The PDK used here is IHP SG13G2 with a modified .lib file: the timing, capacitance and power values were changed, while the .lef, .gds and wire RC files are unchanged. All results below are for the modified .lib, and differ from what the original PDK gives.

**src/rtl/sdram_avl_arbiter_if.sv**
```systemverilog
`default_nettype none
// +-----------------------------------------------------------------------+
// | sdram_avl_arbiter_if: master-side and slave-side Avalon-style buses   |
// | of the SDRAM arbiter.                  Revision: 1.0                  |
// +-----------------------------------------------------------------------+
interface sdram_avl_arbiter_if #(
  parameter int NUM_MASTERS = 2
);
  logic [32*NUM_MASTERS-1:0] m_address;
  logic [4*NUM_MASTERS-1:0]  m_byte_en;
  logic [NUM_MASTERS-1:0]    m_read;
  logic [NUM_MASTERS-1:0]    m_write;
  logic [32*NUM_MASTERS-1:0] m_write_data;
  logic [NUM_MASTERS-1:0]    m_begin_burst_transfer;
  logic [8*NUM_MASTERS-1:0]  m_burst_count;
  logic [NUM_MASTERS-1:0]    m_resp_ready;
  logic [NUM_MASTERS-1:0]    m_request_ready;
  logic [31:0]               m_read_data;
  logic [NUM_MASTERS-1:0]    m_read_data_valid;

  logic [31:0] s_address;
  logic [3:0]  s_byte_en;
  logic        s_read;
  logic        s_write;
  logic [31:0] s_write_data;
  logic        s_begin_burst_transfer;
  logic [7:0]  s_burst_count;
  logic        s_resp_ready;
  logic        s_request_ready;
  logic        s_read_data_valid;
  logic [31:0] s_read_data;

  // The arbiter's view: slave to the requesters, master to the controller.
  modport slave (
    input  m_address, m_byte_en, m_read, m_write, m_write_data,
           m_begin_burst_transfer, m_burst_count, m_resp_ready,
           s_request_ready, s_read_data_valid, s_read_data,
    output m_request_ready, m_read_data, m_read_data_valid,
           s_address, s_byte_en, s_read, s_write, s_write_data,
           s_begin_burst_transfer, s_burst_count, s_resp_ready
  );

  modport master (
    output m_address, m_byte_en, m_read, m_write, m_write_data,
           m_begin_burst_transfer, m_burst_count, m_resp_ready,
           s_request_ready, s_read_data_valid, s_read_data,
    input  m_request_ready, m_read_data, m_read_data_valid,
           s_address, s_byte_en, s_read, s_write, s_write_data,
           s_begin_burst_transfer, s_burst_count, s_resp_ready
  );
endinterface
`default_nettype wire

```
**src/rtl/sdram_avl_arbiter.sv**
```systemverilog
`default_nettype none
// +-----------------------------------------------------------------------+
// | sdram_avl_arbiter: round-robin, burst-locked arbiter sharing one      |
// | sdram_controller slave port among NUM_MASTERS requesters. Rev: 1.0    |
// +-----------------------------------------------------------------------+
module sdram_avl_arbiter #(
  parameter int NUM_MASTERS = 2,
  parameter int OWNER_W     = $clog2(NUM_MASTERS)
) (
  input  logic               clk,
  input  logic               rest,
  sdram_avl_arbiter_if.slave bus,
  output logic               busy,
  output logic [OWNER_W-1:0] owner
);

  typedef enum logic [1:0] {
    S_IDLE = 2'd0,
    S_CMD  = 2'd1,
    S_RESP = 2'd2
  } state_t;

  state_t             r_state, w_state_nxt;
  logic [OWNER_W-1:0] r_owner, w_owner_nxt;
  logic               r_is_read, w_is_read_nxt;
  logic [8:0]         r_beats, w_beats_nxt;
  logic [8:0]         r_cmd_cnt, w_cmd_cnt_nxt;
  logic [8:0]         r_rsp_cnt, w_rsp_cnt_nxt;

  logic [NUM_MASTERS-1:0] w_req;
  logic                   w_found;
  logic [OWNER_W-1:0]     w_winner;
  logic                   w_accept;
  logic                   w_resp_open;
  logic                   w_resp_hs;

  assign w_req           = bus.m_read | bus.m_write;
  assign bus.m_read_data = bus.s_read_data;
  assign busy            = (r_state != S_IDLE);
  assign owner           = r_owner;

  // Rotating search starting just above the last owner.
  always_comb begin : p_pick
    logic [OWNER_W:0] w_idx;
    w_found  = 1'b0;
    w_winner = r_owner;
    w_idx    = '0;
    for (int k = 1; k <= NUM_MASTERS; k++) begin
      w_idx = {1'b0, r_owner} + (OWNER_W+1)'(k);
      if (w_idx >= (OWNER_W+1)'(NUM_MASTERS)) begin
        w_idx = w_idx - (OWNER_W+1)'(NUM_MASTERS);
      end
      if (!w_found && w_req[w_idx[OWNER_W-1:0]]) begin
        w_found  = 1'b1;
        w_winner = w_idx[OWNER_W-1:0];
      end
    end
  end

  always_ff @(posedge clk) begin
    if (rest) begin
      r_state   <= S_IDLE;
      r_owner   <= OWNER_W'(NUM_MASTERS-1);
      r_is_read <= 1'b0;
      r_beats   <= 9'd0;
      r_cmd_cnt <= 9'd0;
      r_rsp_cnt <= 9'd0;
    end else begin
      r_state   <= w_state_nxt;
      r_owner   <= w_owner_nxt;
      r_is_read <= w_is_read_nxt;
      r_beats   <= w_beats_nxt;
      r_cmd_cnt <= w_cmd_cnt_nxt;
      r_rsp_cnt <= w_rsp_cnt_nxt;
    end
  end

  always_comb begin
    w_state_nxt   = r_state;
    w_owner_nxt   = r_owner;
    w_is_read_nxt = r_is_read;
    w_beats_nxt   = r_beats;
    w_cmd_cnt_nxt = r_cmd_cnt;
    w_rsp_cnt_nxt = r_rsp_cnt;

    bus.s_address              = 32'd0;
    bus.s_byte_en              = 4'd0;
    bus.s_read                 = 1'b0;
    bus.s_write                = 1'b0;
    bus.s_write_data           = 32'd0;
    bus.s_begin_burst_transfer = 1'b0;
    bus.s_burst_count          = 8'd0;
    bus.s_resp_ready           = 1'b0;
    bus.m_request_ready        = '0;
    bus.m_read_data_valid      = '0;

    w_accept    = 1'b0;
    w_resp_hs   = 1'b0;
    // Responses past the expected count are left unacknowledged.
    w_resp_open = r_is_read && (r_rsp_cnt != r_beats);

    if (r_state != S_IDLE && w_resp_open) begin
      bus.s_resp_ready               = bus.m_resp_ready[r_owner];
      bus.m_read_data_valid[r_owner] = bus.s_read_data_valid;
      w_resp_hs = bus.s_read_data_valid && bus.m_resp_ready[r_owner];
    end
    if (w_resp_hs) begin
      w_rsp_cnt_nxt = r_rsp_cnt + 9'd1;
    end

    case (r_state)
      S_IDLE: begin
        if (w_found) begin
          w_state_nxt   = S_CMD;
          w_owner_nxt   = w_winner;
          w_is_read_nxt = bus.m_read[w_winner];
          w_beats_nxt   = bus.m_begin_burst_transfer[w_winner]
                        ? {1'b0, bus.m_burst_count[8*w_winner +: 8]} + 9'd1
                        : 9'd1;
          w_cmd_cnt_nxt = 9'd0;
          w_rsp_cnt_nxt = 9'd0;
        end
      end
      S_CMD: begin
        bus.s_address              = bus.m_address[32*r_owner +: 32];
        bus.s_byte_en              = bus.m_byte_en[4*r_owner +: 4];
        bus.s_read                 = bus.m_read[r_owner];
        bus.s_write                = bus.m_write[r_owner];
        bus.s_write_data           = bus.m_write_data[32*r_owner +: 32];
        bus.s_begin_burst_transfer = bus.m_begin_burst_transfer[r_owner];
        bus.s_burst_count          = bus.m_burst_count[8*r_owner +: 8];
        bus.m_request_ready[r_owner] = bus.s_request_ready;
        w_accept = bus.s_request_ready
                 && (bus.m_read[r_owner] || bus.m_write[r_owner]);
        if (w_accept) begin
          w_cmd_cnt_nxt = r_cmd_cnt + 9'd1;
          if (r_cmd_cnt == r_beats - 9'd1) begin
            if (!r_is_read || w_rsp_cnt_nxt == r_beats) begin
              w_state_nxt = S_IDLE;
            end else begin
              w_state_nxt = S_RESP;
            end
          end
        end
      end
      S_RESP: begin
        if (w_resp_hs && w_rsp_cnt_nxt == r_beats) begin
          w_state_nxt = S_IDLE;
        end
      end
      default: w_state_nxt = S_IDLE;
    endcase
  end

endmodule
`default_nettype wire
```
**src/flat_wrapper.sv**
```systemverilog
// flat-port wrapper written by rule: the top's interface ports become plain ports
module sdram_avl_arbiter_flat 
#(
  parameter int NUM_MASTERS = 2,
  parameter int OWNER_W     = $clog2(NUM_MASTERS)
)
  (clk, rest, busy, owner, bus_m_address, bus_m_byte_en, bus_m_read, bus_m_write, bus_m_write_data, bus_m_begin_burst_transfer, bus_m_burst_count, bus_m_resp_ready, bus_s_request_ready, bus_s_read_data_valid, bus_s_read_data, bus_m_request_ready, bus_m_read_data, bus_m_read_data_valid, bus_s_address, bus_s_byte_en, bus_s_read, bus_s_write, bus_s_write_data, bus_s_begin_burst_transfer, bus_s_burst_count, bus_s_resp_ready);
  sdram_avl_arbiter_if #(.NUM_MASTERS(NUM_MASTERS)) bus_i ();
  input  logic clk;
  input  logic rest;
  output logic busy;
  output logic [OWNER_W-1:0] owner;
  input wire logic [$bits(bus_i.m_address)-1:0] bus_m_address;
  input wire logic [$bits(bus_i.m_byte_en)-1:0] bus_m_byte_en;
  input wire logic [$bits(bus_i.m_read)-1:0] bus_m_read;
  input wire logic [$bits(bus_i.m_write)-1:0] bus_m_write;
  input wire logic [$bits(bus_i.m_write_data)-1:0] bus_m_write_data;
  input wire logic [$bits(bus_i.m_begin_burst_transfer)-1:0] bus_m_begin_burst_transfer;
  input wire logic [$bits(bus_i.m_burst_count)-1:0] bus_m_burst_count;
  input wire logic [$bits(bus_i.m_resp_ready)-1:0] bus_m_resp_ready;
  input wire logic [$bits(bus_i.s_request_ready)-1:0] bus_s_request_ready;
  input wire logic [$bits(bus_i.s_read_data_valid)-1:0] bus_s_read_data_valid;
  input wire logic [$bits(bus_i.s_read_data)-1:0] bus_s_read_data;
  output wire logic [$bits(bus_i.m_request_ready)-1:0] bus_m_request_ready;
  output wire logic [$bits(bus_i.m_read_data)-1:0] bus_m_read_data;
  output wire logic [$bits(bus_i.m_read_data_valid)-1:0] bus_m_read_data_valid;
  output wire logic [$bits(bus_i.s_address)-1:0] bus_s_address;
  output wire logic [$bits(bus_i.s_byte_en)-1:0] bus_s_byte_en;
  output wire logic [$bits(bus_i.s_read)-1:0] bus_s_read;
  output wire logic [$bits(bus_i.s_write)-1:0] bus_s_write;
  output wire logic [$bits(bus_i.s_write_data)-1:0] bus_s_write_data;
  output wire logic [$bits(bus_i.s_begin_burst_transfer)-1:0] bus_s_begin_burst_transfer;
  output wire logic [$bits(bus_i.s_burst_count)-1:0] bus_s_burst_count;
  output wire logic [$bits(bus_i.s_resp_ready)-1:0] bus_s_resp_ready;
  assign bus_i.m_address = bus_m_address;
  assign bus_i.m_byte_en = bus_m_byte_en;
  assign bus_i.m_read = bus_m_read;
  assign bus_i.m_write = bus_m_write;
  assign bus_i.m_write_data = bus_m_write_data;
  assign bus_i.m_begin_burst_transfer = bus_m_begin_burst_transfer;
  assign bus_i.m_burst_count = bus_m_burst_count;
  assign bus_i.m_resp_ready = bus_m_resp_ready;
  assign bus_i.s_request_ready = bus_s_request_ready;
  assign bus_i.s_read_data_valid = bus_s_read_data_valid;
  assign bus_i.s_read_data = bus_s_read_data;
  assign bus_m_request_ready = bus_i.m_request_ready;
  assign bus_m_read_data = bus_i.m_read_data;
  assign bus_m_read_data_valid = bus_i.m_read_data_valid;
  assign bus_s_address = bus_i.s_address;
  assign bus_s_byte_en = bus_i.s_byte_en;
  assign bus_s_read = bus_i.s_read;
  assign bus_s_write = bus_i.s_write;
  assign bus_s_write_data = bus_i.s_write_data;
  assign bus_s_begin_burst_transfer = bus_i.s_begin_burst_transfer;
  assign bus_s_burst_count = bus_i.s_burst_count;
  assign bus_s_resp_ready = bus_i.s_resp_ready;
  sdram_avl_arbiter #(.NUM_MASTERS(NUM_MASTERS), .OWNER_W(OWNER_W)) u_core (.clk(clk), .rest(rest), .bus(bus_i), .busy(busy), .owner(owner));
endmodule
```
**config.mk**
```make
export PLATFORM = ihp-sg13g2
export DESIGN_NAME = sdram_avl_arbiter_flat
export DESIGN_NICKNAME = d
export VERILOG_FILES = /design/src/rtl/sdram_avl_arbiter_if.sv /design/src/rtl/sdram_avl_arbiter.sv /design/src/flat_wrapper.sv
export SDC_FILE = /design/constraint.sdc
export NUM_CORES = 1
export LEC_CHECK = 0
export ABC_CLOCK_PERIOD_IN_PS = 2700
export BUFFER_PORTS_ARGS = -buffer_cell sg13g2_buf_4
export CORE_MARGIN = 24
export CORE_UTILIZATION = 45
export CTS_BUF_LIST = sg13g2_buf_16
export CTS_CLUSTER_DIAMETER = 50
export DETAILED_ROUTE_END_ITERATION = 7
export HOLD_SLACK_MARGIN = 0.03
export LIB_FILES = /design/modified/sg13g2_stdcell_typ_1p20V_25C.lib
export PLACE_DENSITY = 0.85
export SLEW_MARGIN = 10
export SYNTH_ARGS = -nofsm -noshare
export SYNTH_HDL_FRONTEND = slang
export SYNTH_SLANG_ARGS = --single-unit
```
**constraint.sdc**
```tcl
create_clock -name clk -period 2.7 [get_ports clk]
set_input_delay 0.405 -clock clk [delete_from_list [all_inputs] [get_ports clk]]
set_output_delay 0.405 -clock clk [all_outputs]
set_load 0.02 [all_outputs]
```
**ihp-sg13g2_excerpts/config.mk**
```make
# Some lines of ihp-sg13g2/config.mk
# A value set with ?= is a default, which the design's own settings replace.
export DONT_USE_CELLS += \
sg13g2_lgcp_1 \
sg13g2_sighold \
sg13g2_slgcp_1 \
sg13g2_dfrbp_2
export MIN_ROUTING_LAYER    ?= Metal2
export MAX_ROUTING_LAYER    ?= Metal5
```
**ihp-sg13g2_excerpts/tech.lef**
```lef
# Some lines of ihp-sg13g2/lef/sg13g2_tech.lef
LAYER Metal2
  TYPE ROUTING ;
  DIRECTION VERTICAL ;
  PITCH 0.48 ;
  WIDTH 0.20 ;
END Metal2
LAYER Metal3
  TYPE ROUTING ;
  DIRECTION HORIZONTAL ;
  PITCH 0.42 ;
  WIDTH 0.20 ;
END Metal3
LAYER Metal4
  TYPE ROUTING ;
  DIRECTION VERTICAL ;
  PITCH 0.48 ;
  WIDTH 0.20 ;
END Metal4
LAYER Metal5
  TYPE ROUTING ;
  DIRECTION HORIZONTAL ;
  PITCH 0.42 ;
  WIDTH 0.20 ;
END Metal5
# Some lines of ihp-sg13g2/lef/sg13g2_stdcell.lef
SITE CoreSite
  CLASS CORE ;
  SIZE 0.48 BY 3.78 ;
END CoreSite
```
**ihp-sg13g2_excerpts/setRC.tcl**
```tcl
# Some lines of ihp-sg13g2/setRC.tcl
# kohm/um and pF/um, for estimates until the routed wires are extracted.
set_layer_rc -layer Metal2 -resistance 2.53519E-03 -capacitance 1.69121E-04
set_layer_rc -layer Metal3 -resistance 1.54329E-03 -capacitance 1.82832E-04
set_layer_rc -layer Metal4 -resistance 6.31424E-04 -capacitance 1.66454E-04
set_layer_rc -layer Metal5 -resistance 6.84051E-04 -capacitance 8.57431E-05
set_wire_rc -signal -resistance 2.07259E-03 -capacitance 1.73072E-04
set_wire_rc -clock -resistance 2.48603E-03 -capacitance 1.44812E-04
```
**ihp-sg13g2_excerpts/modified/cells.lib**
```liberty
/* Modified .lib (not the original IHP SG13G2 values) */
/* An excerpt, not the whole library; the values are the modified ones that the flow read. Cells:
   for some kinds of gate, the type with the most total area after synthesis of run 1. Some cells of
   the worst setup path after synthesis of run 1 are included. Some of that path's arcs have their
   delay table, with only the index points near the path's slews and loads. Where several tables fit
   an arc's edges, the slowest sets its delay; tables that set no delay on this path are left out.
   The other tables are samples, cut to their first index points. Other cells, attributes and tables
   are omitted. */
/* /design/modified/sg13g2_stdcell_typ_1p20V_25C.lib (modified) */
library (sg13g2_stdcell_typ_1p20V_25C) {
  delay_model : table_lookup;
  capacitive_load_unit (1,pf);
  leakage_power_unit : "1pW";
  time_unit : "1ns";
  voltage_unit : "1V";
  nom_voltage : 1.2;
  power_lut_template (POWER_7x7ds1) {
    variable_1 : input_transition_time;
    variable_2 : total_output_net_capacitance;
  }
  lu_table_template (TIMING_DELAY_7x7ds1) {
    variable_1 : input_net_transition;
    variable_2 : total_output_net_capacitance;
  }
  power_lut_template (passive_POWER_7x1ds1) {
    variable_1 : input_transition_time;
  }
  cell (sg13g2_a21oi_1) {
    area : 9.072;
    cell_leakage_power : 82.4234;
    pin (Y) {
      direction : "output";
      function : "!((A1*A2)+B1)";
      max_capacitance : 0.3;
      internal_power () {
        related_pin : "B1";
        rise_power (POWER_7x7ds1) {
          index_1 ("0.0186, 0.0966, 0.174");
          index_2 ("0.001, 0.0234");
          values ( \
            "0.00125672, 0.00150747", \
            "0.00122341, 0.00136801", \
            "0.00130971, 0.00132511" \
          );
        }
      }
    }
    pin (A1) {
      direction : "input";
      capacitance : 0.00201933;
    }
    pin (A2) {
      direction : "input";
      capacitance : 0.00204316;
    }
    pin (B1) {
      direction : "input";
      capacitance : 0.00192845;
    }
  }
  cell (sg13g2_a221oi_1) {
    area : 14.5152;
    pin (Y) {
      direction : "output";
      function : "!((A1*A2)+(B1*B2)+C1)";
      max_capacitance : 0.3;
      timing () {
        related_pin : "B2";
        timing_sense : negative_unate;
        timing_type : combinational;
        when : "(A1 * !A2 * B1 * !C1)";
        cell_rise (TIMING_DELAY_7x7ds1) {
          index_1 ("0.0186, 0.0966");
          index_2 ("0.001, 0.0234, 0.039");
          values ( \
            "0.116996, 0.334521, 0.484127", \
            "0.148531, 0.367973, 0.517942" \
          );
        }
      }
    }
    pin (A1) {
      direction : "input";
      capacitance : 0.00198759;
    }
    pin (A2) {
      direction : "input";
      capacitance : 0.00201165;
    }
    pin (B1) {
      direction : "input";
      capacitance : 0.00195944;
    }
    pin (B2) {
      direction : "input";
      capacitance : 0.0020238;
    }
    pin (C1) {
      direction : "input";
      capacitance : 0.00191345;
    }
  }
  cell (sg13g2_and4_1) {
    area : 14.5152;
    cell_leakage_power : 95.7027;
    pin (X) {
      direction : "output";
      function : "(A*B*C*D)";
      max_capacitance : 0.3;
      timing () {
        related_pin : "A";
        timing_sense : positive_unate;
        timing_type : combinational;
        cell_rise (TIMING_DELAY_7x7ds1) {
          index_1 ("0.0186, 0.0966");
          index_2 ("0.001, 0.0234");
          values ( \
            "0.145642, 0.251712", \
            "0.184141, 0.291089" \
          );
        }
      }
    }
    pin (A) {
      direction : "input";
      capacitance : 0.0020617;
    }
    pin (B) {
      direction : "input";
      capacitance : 0.00217134;
    }
    pin (C) {
      direction : "input";
      capacitance : 0.00216734;
    }
    pin (D) {
      direction : "input";
      capacitance : 0.00217426;
    }
  }
  cell (sg13g2_buf_1) {
    area : 7.2576;
    cell_leakage_power : 40.8173;
    pin (X) {
      direction : "output";
      function : "A";
      max_capacitance : 0.3;
    }
    pin (A) {
      direction : "input";
      capacitance : 0.00187861;
    }
  }
  cell (sg13g2_buf_4) {
    area : 14.5152;
    pin (X) {
      direction : "output";
      function : "A";
      max_capacitance : 1.2;
      timing () {
        related_pin : "A";
        timing_sense : positive_unate;
        timing_type : combinational;
        cell_fall (TIMING_DELAY_7x7ds1) {
          index_1 ("0.0966, 0.174");
          index_2 ("0.001, 0.0936");
          values ( \
            "0.16774, 0.277292", \
            "0.209202, 0.322259" \
          );
        }
      }
    }
    pin (A) {
      direction : "input";
      capacitance : 0.00307278;
    }
  }
  cell (sg13g2_dfrbpq_1) {
    area : 48.9888;
    cell_leakage_power : 224.627;
    pin (Q) {
      direction : "output";
      function : "IQ";
      max_capacitance : 0.3;
      timing () {
        related_pin : "CLK";
        timing_sense : non_unate;
        timing_type : rising_edge;
        cell_fall (TIMING_DELAY_7x7ds1) {
          index_1 ("0.0186, 0.0966");
          index_2 ("0.0234, 0.039");
          values ( \
            "0.349227, 0.407031", \
            "0.412245, 0.470277" \
          );
        }
      }
    }
    pin (CLK) {
      direction : "input";
      capacitance : 0.00193878;
      internal_power () {
        rise_power (passive_POWER_7x1ds1) {
          index_1 ("0.0186, 0.0966");
          values ( \
            "0.00773276, 0.00746235" \
          );
        }
      }
    }
    pin (D) {
      direction : "input";
      capacitance : 0.000993734;
    }
    pin (RESET_B) {
      direction : "input";
      capacitance : 0.00356066;
    }
    ff (IQ,IQN) {
      clear : "RESET_B'";
      clocked_on : "CLK";
      next_state : "D";
    }
  }
  cell (sg13g2_inv_1) {
    area : 5.4432;
    cell_leakage_power : 25.2013;
    pin (Y) {
      direction : "output";
      function : "!(A)";
      max_capacitance : 0.3;
      timing () {
        related_pin : "A";
        timing_sense : negative_unate;
        timing_type : combinational;
        cell_rise (TIMING_DELAY_7x7ds1) {
          index_1 ("0.0186, 0.0966, 0.174");
          index_2 ("0.001, 0.0234");
          values ( \
            "0.0351656, 0.145174", \
            "0.0681151, 0.217818", \
            "0.0845754, 0.275361" \
          );
        }
      }
    }
    pin (A) {
      direction : "input";
      capacitance : 0.00243733;
    }
  }
  cell (sg13g2_mux2_1) {
    area : 18.144;
    cell_leakage_power : 115.779;
    pin (X) {
      direction : "output";
      function : "(!S*A0)+(S*A1)";
      max_capacitance : 0.3;
      timing () {
        related_pin : "S";
        timing_sense : negative_unate;
        timing_type : combinational;
        when : "(A0 * !A1)";
        cell_rise (TIMING_DELAY_7x7ds1) {
          index_1 ("0.0186, 0.0966, 0.174");
          index_2 ("0.001, 0.0234");
          values ( \
            "0.149075, 0.238397", \
            "0.192033, 0.28149", \
            "0.218749, 0.308172" \
          );
        }
      }
    }
    pin (A0) {
      direction : "input";
      capacitance : 0.00214102;
    }
    pin (A1) {
      direction : "input";
      capacitance : 0.00222115;
    }
    pin (S) {
      direction : "input";
      capacitance : 0.00388874;
    }
  }
  cell (sg13g2_mux2_2) {
    area : 19.9584;
    pin (X) {
      direction : "output";
      function : "(!S*A0)+(S*A1)";
      max_capacitance : 0.6;
      timing () {
        related_pin : "S";
        timing_sense : negative_unate;
        timing_type : combinational;
        when : "(A0 * !A1)";
        cell_rise (TIMING_DELAY_7x7ds1) {
          index_1 ("0.0186, 0.0966");
          index_2 ("0.001, 0.0468, 0.078");
          values ( \
            "0.164598, 0.264819, 0.32168", \
            "0.207734, 0.308035, 0.364956" \
          );
        }
      }
    }
    pin (A0) {
      direction : "input";
      capacitance : 0.0021345;
    }
    pin (A1) {
      direction : "input";
      capacitance : 0.00221396;
    }
    pin (S) {
      direction : "input";
      capacitance : 0.00388248;
    }
  }
  cell (sg13g2_nand2_1) {
    area : 7.2576;
    cell_leakage_power : 34.1232;
    pin (Y) {
      direction : "output";
      function : "!(A*B)";
      max_capacitance : 0.3;
      internal_power () {
        related_pin : "B";
        rise_power (POWER_7x7ds1) {
          index_1 ("0.0186, 0.0966");
          index_2 ("0.001, 0.0234, 0.039");
          values ( \
            "0.00128516, 0.00138236, 0.0013661", \
            "0.00118465, 0.00129268, 0.0012961" \
          );
        }
      }
    }
    pin (A) {
      direction : "input";
      capacitance : 0.00213559;
    }
    pin (B) {
      direction : "input";
      capacitance : 0.00220381;
    }
  }
  cell (sg13g2_nand4_1) {
    area : 10.8864;
    pin (Y) {
      direction : "output";
      function : "!(A*B*C*D)";
      max_capacitance : 0.3;
      timing () {
        related_pin : "D";
        timing_sense : negative_unate;
        timing_type : combinational;
        cell_fall (TIMING_DELAY_7x7ds1) {
          index_1 ("0.0186, 0.0966, 0.174");
          index_2 ("0.001, 0.0234, 0.039");
          values ( \
            "0.111991, 0.352202, 0.517643", \
            "0.146872, 0.39148, 0.557408", \
            "0.170775, 0.423139, 0.589793" \
          );
        }
      }
    }
    pin (A) {
      direction : "input";
      capacitance : 0.00212456;
    }
    pin (B) {
      direction : "input";
      capacitance : 0.00222765;
    }
    pin (C) {
      direction : "input";
      capacitance : 0.00224151;
    }
    pin (D) {
      direction : "input";
      capacitance : 0.00221951;
    }
  }
  cell (sg13g2_nor2_1) {
    area : 7.2576;
    cell_leakage_power : 59.7049;
    pin (Y) {
      direction : "output";
      function : "!(A+B)";
      max_capacitance : 0.3;
    }
    pin (A) {
      direction : "input";
      capacitance : 0.00288865;
    }
    pin (B) {
      direction : "input";
      capacitance : 0.00277311;
    }
  }
  cell (sg13g2_nor2_2) {
    area : 10.8864;
    pin (Y) {
      direction : "output";
      function : "!(A+B)";
      max_capacitance : 0.3;
      timing () {
        related_pin : "A";
        timing_sense : negative_unate;
        timing_type : combinational;
        cell_rise (TIMING_DELAY_7x7ds1) {
          index_1 ("0.0186, 0.0966, 0.174");
          index_2 ("0.001, 0.0234");
          values ( \
            "0.0665769, 0.179483", \
            "0.10601, 0.231358", \
            "0.126058, 0.271634" \
          );
        }
      }
    }
    pin (A) {
      direction : "input";
      capacitance : 0.00551315;
    }
    pin (B) {
      direction : "input";
      capacitance : 0.0053241;
    }
  }
  cell (sg13g2_o21ai_1) {
    area : 9.072;
    cell_leakage_power : 69.652;
    pin (Y) {
      direction : "output";
      function : "!((A1+A2)*B1)";
      max_capacitance : 0.3;
      timing () {
        related_pin : "A1";
        timing_sense : negative_unate;
        timing_type : combinational;
        cell_rise (TIMING_DELAY_7x7ds1) {
          index_1 ("0.0186, 0.0966");
          index_2 ("0.001, 0.0234, 0.039");
          values ( \
            "0.0808782, 0.270589, 0.400491", \
            "0.115371, 0.309799, 0.440043" \
          );
        }
      }
    }
    pin (A1) {
      direction : "input";
      capacitance : 0.00310183;
    }
    pin (A2) {
      direction : "input";
      capacitance : 0.00307335;
    }
    pin (B1) {
      direction : "input";
      capacitance : 0.00295286;
    }
  }
  cell (sg13g2_or2_1) {
    area : 9.072;
    cell_leakage_power : 47.1069;
    pin (X) {
      direction : "output";
      function : "(A+B)";
      max_capacitance : 0.3;
      timing () {
        related_pin : "A";
        timing_sense : positive_unate;
        timing_type : combinational;
        cell_rise (TIMING_DELAY_7x7ds1) {
          index_1 ("0.0186, 0.0966");
          index_2 ("0.001, 0.0234, 0.039");
          values ( \
            "0.0535484, 0.116224, 0.157485", \
            "0.0888539, 0.152027, 0.193338" \
          );
        }
      }
    }
    pin (A) {
      direction : "input";
      capacitance : 0.00195031;
    }
    pin (B) {
      direction : "input";
      capacitance : 0.00181472;
    }
  }
  cell (sg13g2_tiehi) {
    area : 7.2576;
    cell_leakage_power : 28.4524;
    pin (L_HI) {
      direction : "output";
      function : "1";
    }
  }
  cell (sg13g2_xnor2_1) {
    area : 14.5152;
    cell_leakage_power : 151.918;
    pin (Y) {
      direction : "output";
      function : "!(A^B)";
      max_capacitance : 0.3;
      timing () {
        related_pin : "A";
        timing_sense : non_unate;
        timing_type : combinational;
        cell_rise (TIMING_DELAY_7x7ds1) {
          index_1 ("0.0186, 0.0966");
          index_2 ("0.001, 0.0234, 0.039");
          values ( \
            "0.0647314, 0.221834, 0.328853", \
            "0.097506, 0.260114, 0.367566" \
          );
        }
      }
    }
    pin (A) {
      direction : "input";
      capacitance : 0.0047223;
    }
    pin (B) {
      direction : "input";
      capacitance : 0.00427418;
    }
  }
}
```
# results with the modified .lib
Word-level counts from Yosys, hierarchy flattened
Cells that the tools add are included.
{ "totals": {"regBits": 31, "inputBits": 196, "wordCells": 103} }
{ "classes": {"add_sub_neg": 8, "n_lt_le_gt_ge": 7, "n_eq_ne": 9, "n_shift": 5, "mux": 48, "bitwise_logic": 3, "n_reduce_logical": 17} }
{ "ops": {"columns": ["operator", "n"], "rows": [
  ["variable part select 64 x 7 -> 32 bit", 2],
  ["two-way mux 32 bit", 2],
  ["two-way mux 9 bit", 6],
  ["variable part select 16 x 5 -> 8 bit", 2],
  ["two-way mux 1 bit", 28],
  ["adder 9 x 1 -> 9 bit (second input constant)", 2],
  ["== test 9 bit", 2],
  ["one-hot mux 9 bit (2 select lines)", 1],
  ["two-way mux 2 bit", 7],
  ["adder 8 x 1 -> 9 bit (second input constant)", 1],
  ["!= test 9 bit", 1],
  ["subtractor 9 x 1 -> 9 bit (second input constant)", 1],
  ["less-than comparator 1 x 2 -> 1 bit (second input constant)", 4],
  ["two-way mux 8 bit", 1],
  ["!= test 2 x 1 -> 1 bit (second input constant)", 4],
  ["variable part select 8 x 4 -> 4 bit", 1],
  ["logical AND 1 bit", 7],
  ["one-hot mux 2 bit (3 select lines)", 1],
  ["bitwise AND 2 bit", 2],
  [">= comparator 2 bit (second input constant)", 2],
  ["two-way mux 4 bit", 1],
  ["AND reduction 4 bit", 1],
  ["nonzero test 2 bit", 2],
  ["AND reduction 3 bit", 1],
  ["12 further kinds", 15]
]} }

Depth between registers and ports, before layout
Gate-level depths: netlist of run 1.
{ "logic_depth": {"ltp_word": 12, "depth_mapped": 10, "ltp_nobuf": 7} }

Least setup slack after synthesis of run 1
OpenSTA, ideal clock, no wires.
{ "synth_path": {"path_kind": "register to register", "start": "reg u_core.r_owner, in the netlist u_core.owner", "end": "reg u_core.r_state[1]", "t_arrival_ns": 1.844, "required_ns": 2.468, "path_slack_ns": 0.623, "stages_incl_launch_ff": 10, "synth_period_minus_slack_ns": 2.077, "cell_sequence": "dfrbpq_1 > buf_8 > mux2_2 > nand4_1 > buf_4 > nor2_2 > nand3_1 > mux2_1 > a22oi_1 > a221oi_1"} }
{ "synth_via": {"elab_chain_cells": 11} }
{ "synth_lines": {"columns": ["item", "line", "source"], "rows": [
  ["from (decl)", "sdram_avl_arbiter.sv:24", "logic [OWNER_W-1:0] r_owner, w_owner_nxt;"],
  ["from (signal assigned)", "sdram_avl_arbiter.sv:63", "r_owner <= OWNER_W'(NUM_MASTERS-1);"],
  ["from (signal assigned)", "sdram_avl_arbiter.sv:70", "r_owner <= w_owner_nxt;"],
  ["adder 1 x 1 -> 2 bit / two-way mux 1 bit (equally long branches)", "sdram_avl_arbiter.sv:49, sdram_avl_arbiter.sv:105", null],
  [">= comparator 2 bit (tied with other cells)", "sdram_avl_arbiter.sv:50", "if (w_idx >= (OWNER_W+1)'(NUM_MASTERS)) begin"],
  ["two-way mux 1 bit / logical AND 1 bit (equally long branches)", "sdram_avl_arbiter.sv:50, sdram_avl_arbiter.sv:105", null],
  ["two-way mux 1 bit, on equally long branches", "sdram_avl_arbiter.sv:53, sdram_avl_arbiter.sv:102", null],
  ["two-way mux 1 bit (implied by the code) / two-way mux 9 bit (equally long branches)", "sdram_avl_arbiter.sv:53, sdram_avl_arbiter.sv:107", null],
  ["two-way mux 1 bit / == test 9 bit (equally long branches)", "sdram_avl_arbiter.sv:53, sdram_avl_arbiter.sv:138, sdram_avl_arbiter.sv:147", null],
  ["logical NOT 1 bit / logical OR 1 bit (equally long branches)", "sdram_avl_arbiter.sv:53, sdram_avl_arbiter.sv:138", null],
  ["logical AND 1 bit / two-way mux 2 bit (equally long branches)", "sdram_avl_arbiter.sv:53, sdram_avl_arbiter.sv:138", null],
  ["two-way mux 1 bit / two-way mux 2 bit (equally long branches)", "sdram_avl_arbiter.sv:53, sdram_avl_arbiter.sv:137", null],
  ["!= test 2 x 1 -> 1 bit (no line) / two-way mux 2 bit (equally long branches)", null, null],
  ["AND reduction 4 bit (no line) / one-hot mux 2 bit (3 select lines) (equally long branches)", null, null],
  ["to (signal assigned)", "sdram_avl_arbiter.sv:69", "r_state <= w_state_nxt;"],
  ["to (decl)", "sdram_avl_arbiter.sv:23", "state_t r_state, w_state_nxt;"]
]} }
Several ways; a longest one is shown, not always the timed one. The select of a mux whose other input is x is not followed.
A chain may end at the register's enable or synchronous reset.

Worst setup path after layout of run 1
{ "layout_path": {"start": "reg u_core.r_owner, in the netlist u_core.owner", "end": "out bus_s_address[23]"} }
{ "layout_via": {"elab_chain_cells": 2} }
{ "layout_lines": {"columns": ["item", "line", "source"], "rows": [
  ["variable part select 64 x 7 -> 32 bit", "sdram_avl_arbiter.sv:125", "bus.s_address = bus.m_address[32*r_owner +: 32];"],
  ["two-way mux 32 bit", "sdram_avl_arbiter.sv:111", "case (r_state)"],
  ["to (decl)", "flat_wrapper.sv:27", "output wire logic [$bits(bus_i.s_address)-1:0] bus_s_address;"]
]} }
No other way between the ends.

Use of the excerpt's cells after synthesis of run 1
{ "synth_cells_by_type": {"columns": ["cell", "n", "total_area_um2"], "rows": [
  ["dfrbpq_1", 31, 1518.7],
  ["nand2_1", 186, 1349.9],
  ["a21oi_1", 93, 843.7],
  ["buf_1", 67, 486.3],
  ["xnor2_1", 23, 333.8],
  ["nor2_1", 38, 275.8],
  ["mux2_1", 12, 217.7],
  ["o21ai_1", 19, 172.4],
  ["a221oi_1", 6, 87.1],
  ["nand4_1", 8, 87.1],
  ["or2_1", 9, 81.6],
  ["buf_4", 5, 72.6],
  ["inv_1", 12, 65.3],
  ["and4_1", 4, 58.1],
  ["mux2_2", 1, 20.0],
  ["nor2_2", 1, 10.9],
  ["tiehi", 1, 7.3],
  ["other types (18)", 101, 1188.3],
  ["all cells", 617, 6876.5]
]} }

Worst setup path after synthesis of run 1, arc by arc
OpenSTA, ideal clock, no wires.
{ "synth_path_start": {"path_kind": "register to register", "launch_clock_arrival_ns": 0.0000} }
{ "synth_path_arcs": {"columns": ["cell", "pins", "edge_in_out", "in_slew_ns", "load_cap_pF", "cell_delay_ns"], "rows": [
  ["dfrbpq_1", "CLK to Q", "rise to fall", 0.0000, 0.0270, 0.3475],
  ["buf_8", "A to X", "fall to fall", 0.1492, 0.0242, 0.2109],
  ["mux2_2", "S to X", "fall to rise", 0.0499, 0.0067, 0.1945],
  ["nand4_1", "D to Y", "rise to fall", 0.0458, 0.0029, 0.1451],
  ["buf_4", "A to X", "fall to fall", 0.1096, 0.0270, 0.2057],
  ["nor2_2", "A to Y", "fall to rise", 0.0640, 0.0067, 0.1200],
  ["nand3_1", "C to Y", "rise to fall", 0.0881, 0.0120, 0.2007],
  ["mux2_1", "S to X", "fall to rise", 0.1726, 0.0021, 0.2227],
  ["a22oi_1", "A2 to Y", "rise to fall", 0.0385, 0.0020, 0.0658],
  ["a221oi_1", "B2 to Y", "fall to rise", 0.0546, 0.0010, 0.1314]
]} }
{ "synth_path_end": {"t_arrival_ns": 1.8442, "required_ns": 2.4677, "path_slack_ns": 0.6235} }

# results with the modified .lib
==> impl_metrics.tcl, run 1 <==
set metrics [dict create \
    status "completed" \
    tritoncts "built" \
    dr_wl_metal3_mm 13.3 \
    relSlewSlack 0.769 \
    cts_max_path_buffers 2 \
    fin_ws_ps 158 \
    crit_slowest_cell "dfrbpq_2" \
    end_kind "output pin" \
    p_sw_frac 0.336 \
    path_cells "buf_2 > buf_1 > buf_2 > buf_1 > nand2_1 > a21oi_1 > buf_4" \
    yosysTopAreaCell "dfrbpq_1" \
    initialDrtViolationCount 515 \
    antenna_cells 0 \
    cts-htree-levels 3 \
    clkTransAtPathRegs_ps 40 \
    holdPathStages 4 \
    dr_wl_metal4_mm 1.47 \
    place_area_um2 10300 \
    crit_fanout 8 \
    powerDensity_nw_per_um2 133 \
    vdd_ir_drop_max_uv 3840 \
    fill_cells 673 \
    pin_count 314 \
    post-route-cell-area_um2 10800 \
    fin_crit_sh 0.942 \
    antenna_found_initial 0 \
    dieHeight_um 172 \
    hold_viol 0 \
    grt_pass1_wl_mm 41.1 \
    slowest_delay_ps 390 \
    ant_nets 0 \
    place_congestion 0.708 \
    pwr-share-clk 0.299 \
    avgSynthCellArea_um2 11.1 \
    metal2_length_mm 14.0 \
    yosysSeqAreaShare 0.221 \
    p_total_w 0.00144 \
    nNetsFinal 1077 \
    drv_fanout 0 \
    netlist_top_cells_area "dfrbpq_1, nand2_1, a21oi_1" \
    finalClockSkew_ps 2.29 \
    max_cap_viol_count 0 \
    grt_pass1_vias 5136 \
    core_um2 14900 \
    drc_errors 0 \
    drive_above_1_share 0.307 \
    power.switching_w 0.000483 \
    slew_viol_final 0 \
    via_count 5161 \
    initial_utilization 0.461 \
    comb_power_share 0.381 \
    post_drt_wl_per_cell_um 32.7 \
    cellLeakagePower_nw 170 \
    setup_violations 0 \
    tap_cells 0 \
    clock_sinks 31 \
    reg2regPathDepth 9 \
    grt.total_usage 0.131 \
    fp.dieArea_um2 29500 \
    startpoint_type "flop" \
    cp_data_arrival_time_ps 2140 \
    dieWidth_um 172 \
    grt-ovfl-total 0 \
    min_path_type "input pin to flop" \
    synth_cell_types 35 \
    synth_top_area_frac 0.221 \
    yosys_warnings 1 \
    required_ps 2300 \
    syn-instance-count 617 \
    p_seq_frac 0.320 \
    wl_mm 28.8 \
    holdBufCountCts 0 \
    clk_latency_ps 280 \
    layout_min_cycle_time_ps 2540 \
    rsz0062_at_grt "false" \
    post-place-ws_ps 277 \
    worst_pin_slew_ps 579 \
    synthFlopType "dfrbpq_1" \
    netlist_area_um2 6880 \
    dp_hpwl_mm 25.4 \
    numPortBuffers 249 \
    root_buffer "buf_16" \
    max_freq_mhz 393 \
    areaGrowthSynthToFinish_pct 56.9 \
    setup_tns_ps 0 \
    viasPerCell 5.86 \
    internal_power_w 0.000953 \
    row_count 32 \
    criticalPathCategory "flop to output pin" \
    grt_max_degree 9 \
    synth_seq_cells 31 \
    cts_buffers 9 \
    dr.pass1.iters 4 \
]
-- repair_timing --
action,in CTS,in global routing
endpoints found under the setup margin,6,33
pin swaps,0,1
setup buffers,0,3
gates resized for setup,1,5
-- cell families (layout without fill, tap and decap cells) --
family	count (synthesis)	in the layout	share of synthesized area
other cells	1	31	0.00106
flops	31	31	0.221
xor+xnor	38	38	0.0802
simple gates	309	309	0.366
compound gates	122	122	0.167
buf+inv	103	336	0.130
mux	13	13	0.0346
-- layout by cell type, fill, tap and decap left out, drive strengths merged --
cell type / instances
xor2: 15
mux2: 13
a21o: 1
xnor2: 23
nand2: 186
dfrbpq: 31
and4: 4
o21ai: 19
a21oi: 93
or2: 9
or4: 3
nor2b: 9
nor2: 39
inv: 14
a221oi: 6
and3: 2
and2: 5
nor4: 4
nand4: 8
tiehi: 31
nor3: 13
nand2b: 8
nand3b: 4
a22oi: 3
buf: 322
nand3: 13
or3: 2
-- final timing paths --
check / startpoint / to / slack [ps]
setup reg to reg: u_core.r_beats[7] / u_core.r_rsp_cnt[8] / 240
setup / recovery: u_core.owner / bus_s_address[23] / 160
hold / removal: bus_m_write[1] / u_core.r_is_read / 520
hold reg to reg: u_core.r_cmd_cnt[0] / u_core.r_cmd_cnt[0] / 550
-- worst max-delay path: cells and delay by family (launching register included) --
kind	cells	cell delay, ps
simple gates	1	120
buf+inv	5	1240
flops	1	390
compound gates	1	100
-- power by group through the flow --
stage	combinational (W)	sequential, W	clock [W]
2_1_floorplan	0.000304	0.000457	0
3_3_place_gp	0.000509	0.000463	0
3_5_place_dp	0.000530	0.000464	0
4_1_cts	0.000534	0.000459	0.000437
5_1_grt	0.000596	0.000462	0.000459
6_report	0.000547	0.000460	0.000429
-- cells in the mapped netlist (all sizes together) (6+ instances only) --
| cell | n |
|---|---|
| o21ai | 19 |
| dfrbpq | 31 |
| nor2 | 39 |
| xor2 | 15 |
| buf | 90 |
| nand3 | 13 |
| nor2b | 9 |
| nand2b | 8 |
| xnor2 | 23 |
| nand2 | 186 |
| inv | 13 |
| a221oi | 6 |
| or2 | 9 |
| a21oi | 93 |
| nor3 | 13 |
| nand4 | 8 |
| mux2 | 13 |
-- registers in the layout, indices dropped and copies added, names as in the netlist --
name / cells
u_core.r_rsp_cnt: 9
u_core.r_is_read: 1
u_core.r_cmd_cnt: 9
u_core.r_state: 2
u_core.r_beats: 9
u_core.owner: 1
-- metal layers --
layer / vias up / track usage / part of all wire
Metal1: 2507 / - / -
Metal2: 2392 / 0.317 / 0.49
Metal3: 258 / 0.213 / 0.46
Metal4: 4 / 0.00663 / 0.051
Metal5: - / 0 / 0.00049
-- metrics by stage --
stage	utilization	cells	hold WS, ps
floorplan	-	647	453
global placement	0.692	867	496
detailed placement	0.692	867	514
CTS	0.720	877	501
global route	0.723	880	544
finish	0.723	880	516
-- area by class of cell --
cell class                      count  area, um2  area share
Inverter                           13       72.6     0.00673
Tie cell                           31        225      0.0209
Multi-Input combinational cell    482       4470       0.415
Timing Repair Buffer              313       4080       0.378
Clock buffer                        9        408      0.0378
Sequential cell                    31       1520       0.141
Clock inverter                      1       5.44    0.000505
Note: power is estimated with default switching activity, not from simulation.
==> inputs of run 2 (changes only) <==
- CORE_UTILIZATION: 45 -> 35
- PLACE_DENSITY: 0.85 -> 0.68
# results with the modified .lib
==> impl_metrics.tcl, run 2 (synthesized netlist as in run 1, its figures left out) <==
set metrics [dict create \
    status "completed" \
    place_congestion 0.728 \
    areaGrowthSynthToFinish_pct 56.8 \
    clk_latency_ps 270 \
    grt_pass1_wl_mm 40.9 \
    drc_errors 0 \
    grt-ovfl-total 0 \
    slew_viol_final 0 \
    fp.dieArea_um2 35400 \
    top_regs "u_core.r_beats (9), u_core.r_cmd_cnt (9), u_core.r_rsp_cnt (9)" \
    worst_pin_slew_ps 456 \
    tritoncts "built" \
    nNetsFinal 1077 \
    cellLeakagePower_nw 289 \
    hold_start "u_core.r_cmd_cnt[0]" \
    layout_min_cycle_time_ps 2470 \
    post_drt_wl_per_cell_um 32.6 \
    grt_pass1_vias 5116 \
    vdd_ir_drop_max_uv 1990 \
    clock_sinks 31 \
    grt_max_degree 9 \
    final_cells 880 \
    antenna_found_initial 0 \
    setup_violations 0 \
    drive_above_1_share 0.305 \
    final_core_util 0.565 \
    cts_max_path_buffers 2 \
    ant_nets 0 \
    powerDensity_nw_per_um2 133 \
    initial_utilization 0.361 \
    drv_fanout 0 \
    startpoint_type "flop" \
    crit_fanout 8 \
    min_path_type "flop to flop" \
    pin_count 314 \
    relSlewSlack 0.818 \
    final_common_cell "buf_4" \
    r2r-start "u_core.owner" \
    dr.pass1.iters 4 \
    core_um2 19100 \
    crit_start "u_core.owner" \
    dp_hpwl_mm 25.9 \
    final_cell_mix "buf_4, nand2_1, a21oi_1" \
    clkTransAtPathRegs_ps 40 \
    root_buffer "buf_16" \
    finalClockSkew_ps 2.89 \
    cts_buffers 9 \
    row_count 36 \
    numPortBuffers 249 \
    fin_crit_sh 0.917 \
    via_count 5035 \
    setup_tns_ps 0 \
    max_freq_mhz 404 \
    end_kind "output pin" \
    dpl.cell_count 868 \
    wl_mm 28.7 \
    dieHeight_um 188 \
    hold_viol 0 \
    cts-htree-levels 3 \
    criticalPathCategory "flop to output pin" \
    antenna_cells 0 \
    required_ps 2300 \
    viasPerCell 5.72 \
    tap_cells 0 \
    initialDrtViolationCount 318 \
    cp_data_arrival_time_ps 2070 \
    dieWidth_um 188 \
    max_cap_viol_count 0 \
    rsz0062_at_grt "false" \
    grt.total_usage 0.106 \
]
## run 2: critical path: stages, from the launching register on
cell	delay (ps)
dfrbpq_1	430
buf_1	300
buf_2	280
buf_1	300
nand2_1	130
a21oi_1	120
buf_4	240
## run 2: final cells by class
| cell class | count | area [um2] |
|---|---|---|
| Clock buffer | 9 | 408 |
| Fill cell | 1078 | 8290 |
| Timing Repair Buffer | 313 | 4100 |
| Clock inverter | 1 | 5.44 |
| Inverter | 13 | 72.6 |
| Tie cell | 31 | 225 |
| Multi-Input combinational cell | 482 | 4450 |
| Sequential cell | 31 | 1520 |
## run 2: per-stage QoR
stage | setup slack (ps) | power (W) | hold slack (ps) | area [um2]
floorplan | 623 | 0.000761 | 453 | 7090
global placement | 391 | 0.000984 | 487 | 10300
detailed placement | 318 | 0.00100 | 495 | 10300
CTS | 48.9 | 0.00143 | 504 | 10700
global route | 3.92 | 0.00152 | 523 | 10800
finish | 225 | 0.00143 | 503 | 10800
## run 2: final timing paths
kind | slack [ps] | to | depth (start not counted)
setup reg to reg | 450 | u_core.r_state[1] | 7
hold / removal | 500 | u_core.r_cmd_cnt[0] | 2
hold reg to reg | 500 | u_core.r_cmd_cnt[0] | 2
setup / recovery | 230 | bus_s_write_data[22] | 6
## run 2: repair_timing
item	CTS	global route
resized for setup	0	6
setup buffers	0	2
hold buffers	0	0
setup endpoints to repair	0	24
## run 2: routing by layer
metal	routed length, um	global-route usage	vias to the layer above	share of wire
Metal1	-	-	2510	-
Metal2	14100	0.249	2345	0.49
Metal3	13200	0.173	171	0.46
Metal4	1050	0.00647	9	0.037
Metal5	247	0.00313	-	0.0086
## run 2: where the power goes
group / internal (W) / switching [W]
clock network: 0.000289 / 0.000138
registers: 0.000448 / 0.0000122
logic: 0.000217 / 0.000327
==> inputs of run 3 (changes only) <==
- REMOVE_ABC_BUFFERS: default -> 1
# results with the modified .lib
==> impl_metrics.tcl, run 3 (synthesized netlist as in run 1, its figures left out) <==
set metrics [dict create \
    dr_wl_metal3_mm 14.4 \
    internal_power_w 0.000953 \
    post_drt_wl_per_cell_um 30.9 \
    p_seq_frac 0.326 \
    grt_max_degree 9 \
    p_sw_frac 0.326 \
    cp_data_arrival_time_ps 2050 \
    ant_nets 0 \
    dieWidth_um 188 \
    hold_start "rest" \
    hold_viol 0 \
    place_area_um2 10300 \
    comb_power_share 0.375 \
    grt-ovfl-total 0 \
    root_buffer "buf_16" \
    wl_mm 27.0 \
    crit_slowest_cell "dfrbpq_1" \
    cp_num_buf_inv 4 \
    numPortBuffers 249 \
    pin_count 314 \
    post-place-ws_ps 194 \
    drc_errors 0 \
    tritoncts "built" \
    path_delay_family "buffers and inverters" \
    dpl.cell_count 863 \
    slew_viol_final 0 \
    path_depth 6 \
    end_kind "output pin" \
    cts_buffers 9 \
    drv_fanout 0 \
    top_regs "u_core.r_beats (9), u_core.r_cmd_cnt (9), u_core.r_rsp_cnt (9)" \
    dr_wl_metal4_um 500 \
    finalClockSkew_ps 4.25 \
    layout_min_cycle_time_ps 2450 \
    grt_pass1_wl_mm 38.3 \
    setup_violations 0 \
    reg2regPathDepth 8 \
    fin_crit_sh 0.909 \
    fin_ws_ps 247 \
    cts_max_path_buffers 2 \
    p_total_w 0.00141 \
    crit_start "u_core.r_state[1]" \
    clock_sinks 31 \
    relSlewSlack 0.810 \
    startpoint_type "flop" \
    worst_pin_slew_ps 478 \
    vdd_ir_drop_max_uv 6340 \
    pwr-share-clk 0.299 \
    tap_cells 0 \
    status "completed" \
    viasPerCell 5.56 \
    crit_fanout 8 \
    core_um2 19100 \
    clk_latency_ps 280 \
    antenna_cells 0 \
    clkTransAtPathRegs_ps 30 \
    holdPathStages 2 \
    antenna_found_initial 0 \
    post-route-cell-area_um2 10800 \
    dp_hpwl_mm 24.2 \
    cp_common_cell "buf_1" \
    final_cell_mix "buf_4, nand2_1, a21oi_1" \
    whs_ps 376 \
    max_freq_mhz 408 \
    dieHeight_um 188 \
    path_cells "nand2b_1 > buf_1 > buf_1 > buf_1 > a21oi_1 > buf_4" \
    row_count 36 \
    fp.dieArea_um2 35400 \
    nNetsFinal 1070 \
    required_ps 2300 \
    place_congestion 0.678 \
    areaGrowthSynthToFinish_pct 56.3 \
    drive_above_1_share 0.317 \
    metal2_length_mm 11.7 \
    grt_pass1_vias 5078 \
    powerDensity_nw_per_um2 132 \
    postCtsSetupBuffers 0 \
    final_cells 873 \
    initial_utilization 0.361 \
    r2r-start "u_core.r_beats[7]" \
    max_cap_viol_count 0 \
    power.switching_w 0.000461 \
    cts-htree-levels 3 \
    slowest_delay_ps 360 \
    via_count 4850 \
    dr.pass1.iters 4 \
    cellLeakagePower_nw 290 \
    final_common_cell "buf_4" \
    grt.total_usage 0.0989 \
    criticalPathCategory "flop to output pin" \
    rsz0062_at_grt "false" \
    min_path_type "input pin to flop" \
    initialDrtViolationCount 218 \
]
run 3: cell count changes in the layout (fill, tap and decap cells not counted):
cell	delta
buf_1	-15
dfrbpq_2	+1
buf_2	+8
dfrbpq_1	-1
run 3: final timing paths:
| check | to | slack, ps |
|---|---|---|
| hold / removal | u_core.r_cmd_cnt[0] | 380 |
| hold reg to reg | u_core.r_cmd_cnt[0] | 510 |
| setup reg to reg | u_core.r_rsp_cnt[8] | 380 |
| setup / recovery | bus_s_write_data[18] | 250 |
run 3: cell type report:
class | instances | area [um2]
Inverter | 13 | 72.6
Multi-Input combinational cell | 482 | 4450
Fill cell | 1091 | 8320
Clock buffer | 9 | 408
Sequential cell | 31 | 1520
Clock inverter | 1 | 5.44
Tie cell | 31 | 225
Timing Repair Buffer | 306 | 4060
run 3: worst reg2reg max path: stages, from the launching register on:
cell and delay (ps):
dfrbpq_1 420, nor2b_1 320, nor3_2 130, nand3_1 130, buf_1 270, nand2_1 200
nor4_1 350, xnor2_1 200, nor2_1 90
run 3: through the flow:
stage	util	setup TNS, ps
2_1_floorplan	-	-69290
3_3_place_gp	0.540	0
3_5_place_dp	0.540	0
4_1_cts	0.562	0
5_1_grt	0.564	0
6_report	0.564	0
run 3: layer usage:
metal / vias up / GRT usage / share of wire
Metal1: 2494 / - / -
Metal3: 94 / 0.190 / 0.53
Metal4: 10 / 0.000747 / 0.019
Metal5: - / 0.00479 / 0.013
Metal2: 2252 / 0.199 / 0.43
run 3: power groups by stage:
stage | logic (W) | clock network (W) | registers, W
after global placement | 0.000511 | 0 | 0.000465
final | 0.000530 | 0.000424 | 0.000461
after CTS | 0.000525 | 0.000434 | 0.000460
after global routing | 0.000585 | 0.000448 | 0.000463
after floorplan | 0.000248 | 0 | 0.000475
after detailed placement | 0.000523 | 0 | 0.000465
run 3: timing repair:
| action | in CTS | in global routing |
|---|---|---|
| endpoints found under the setup margin | 16 | 22 |
| resized for setup | 2 | 8 |
| hold buffers | 0 | 0 |
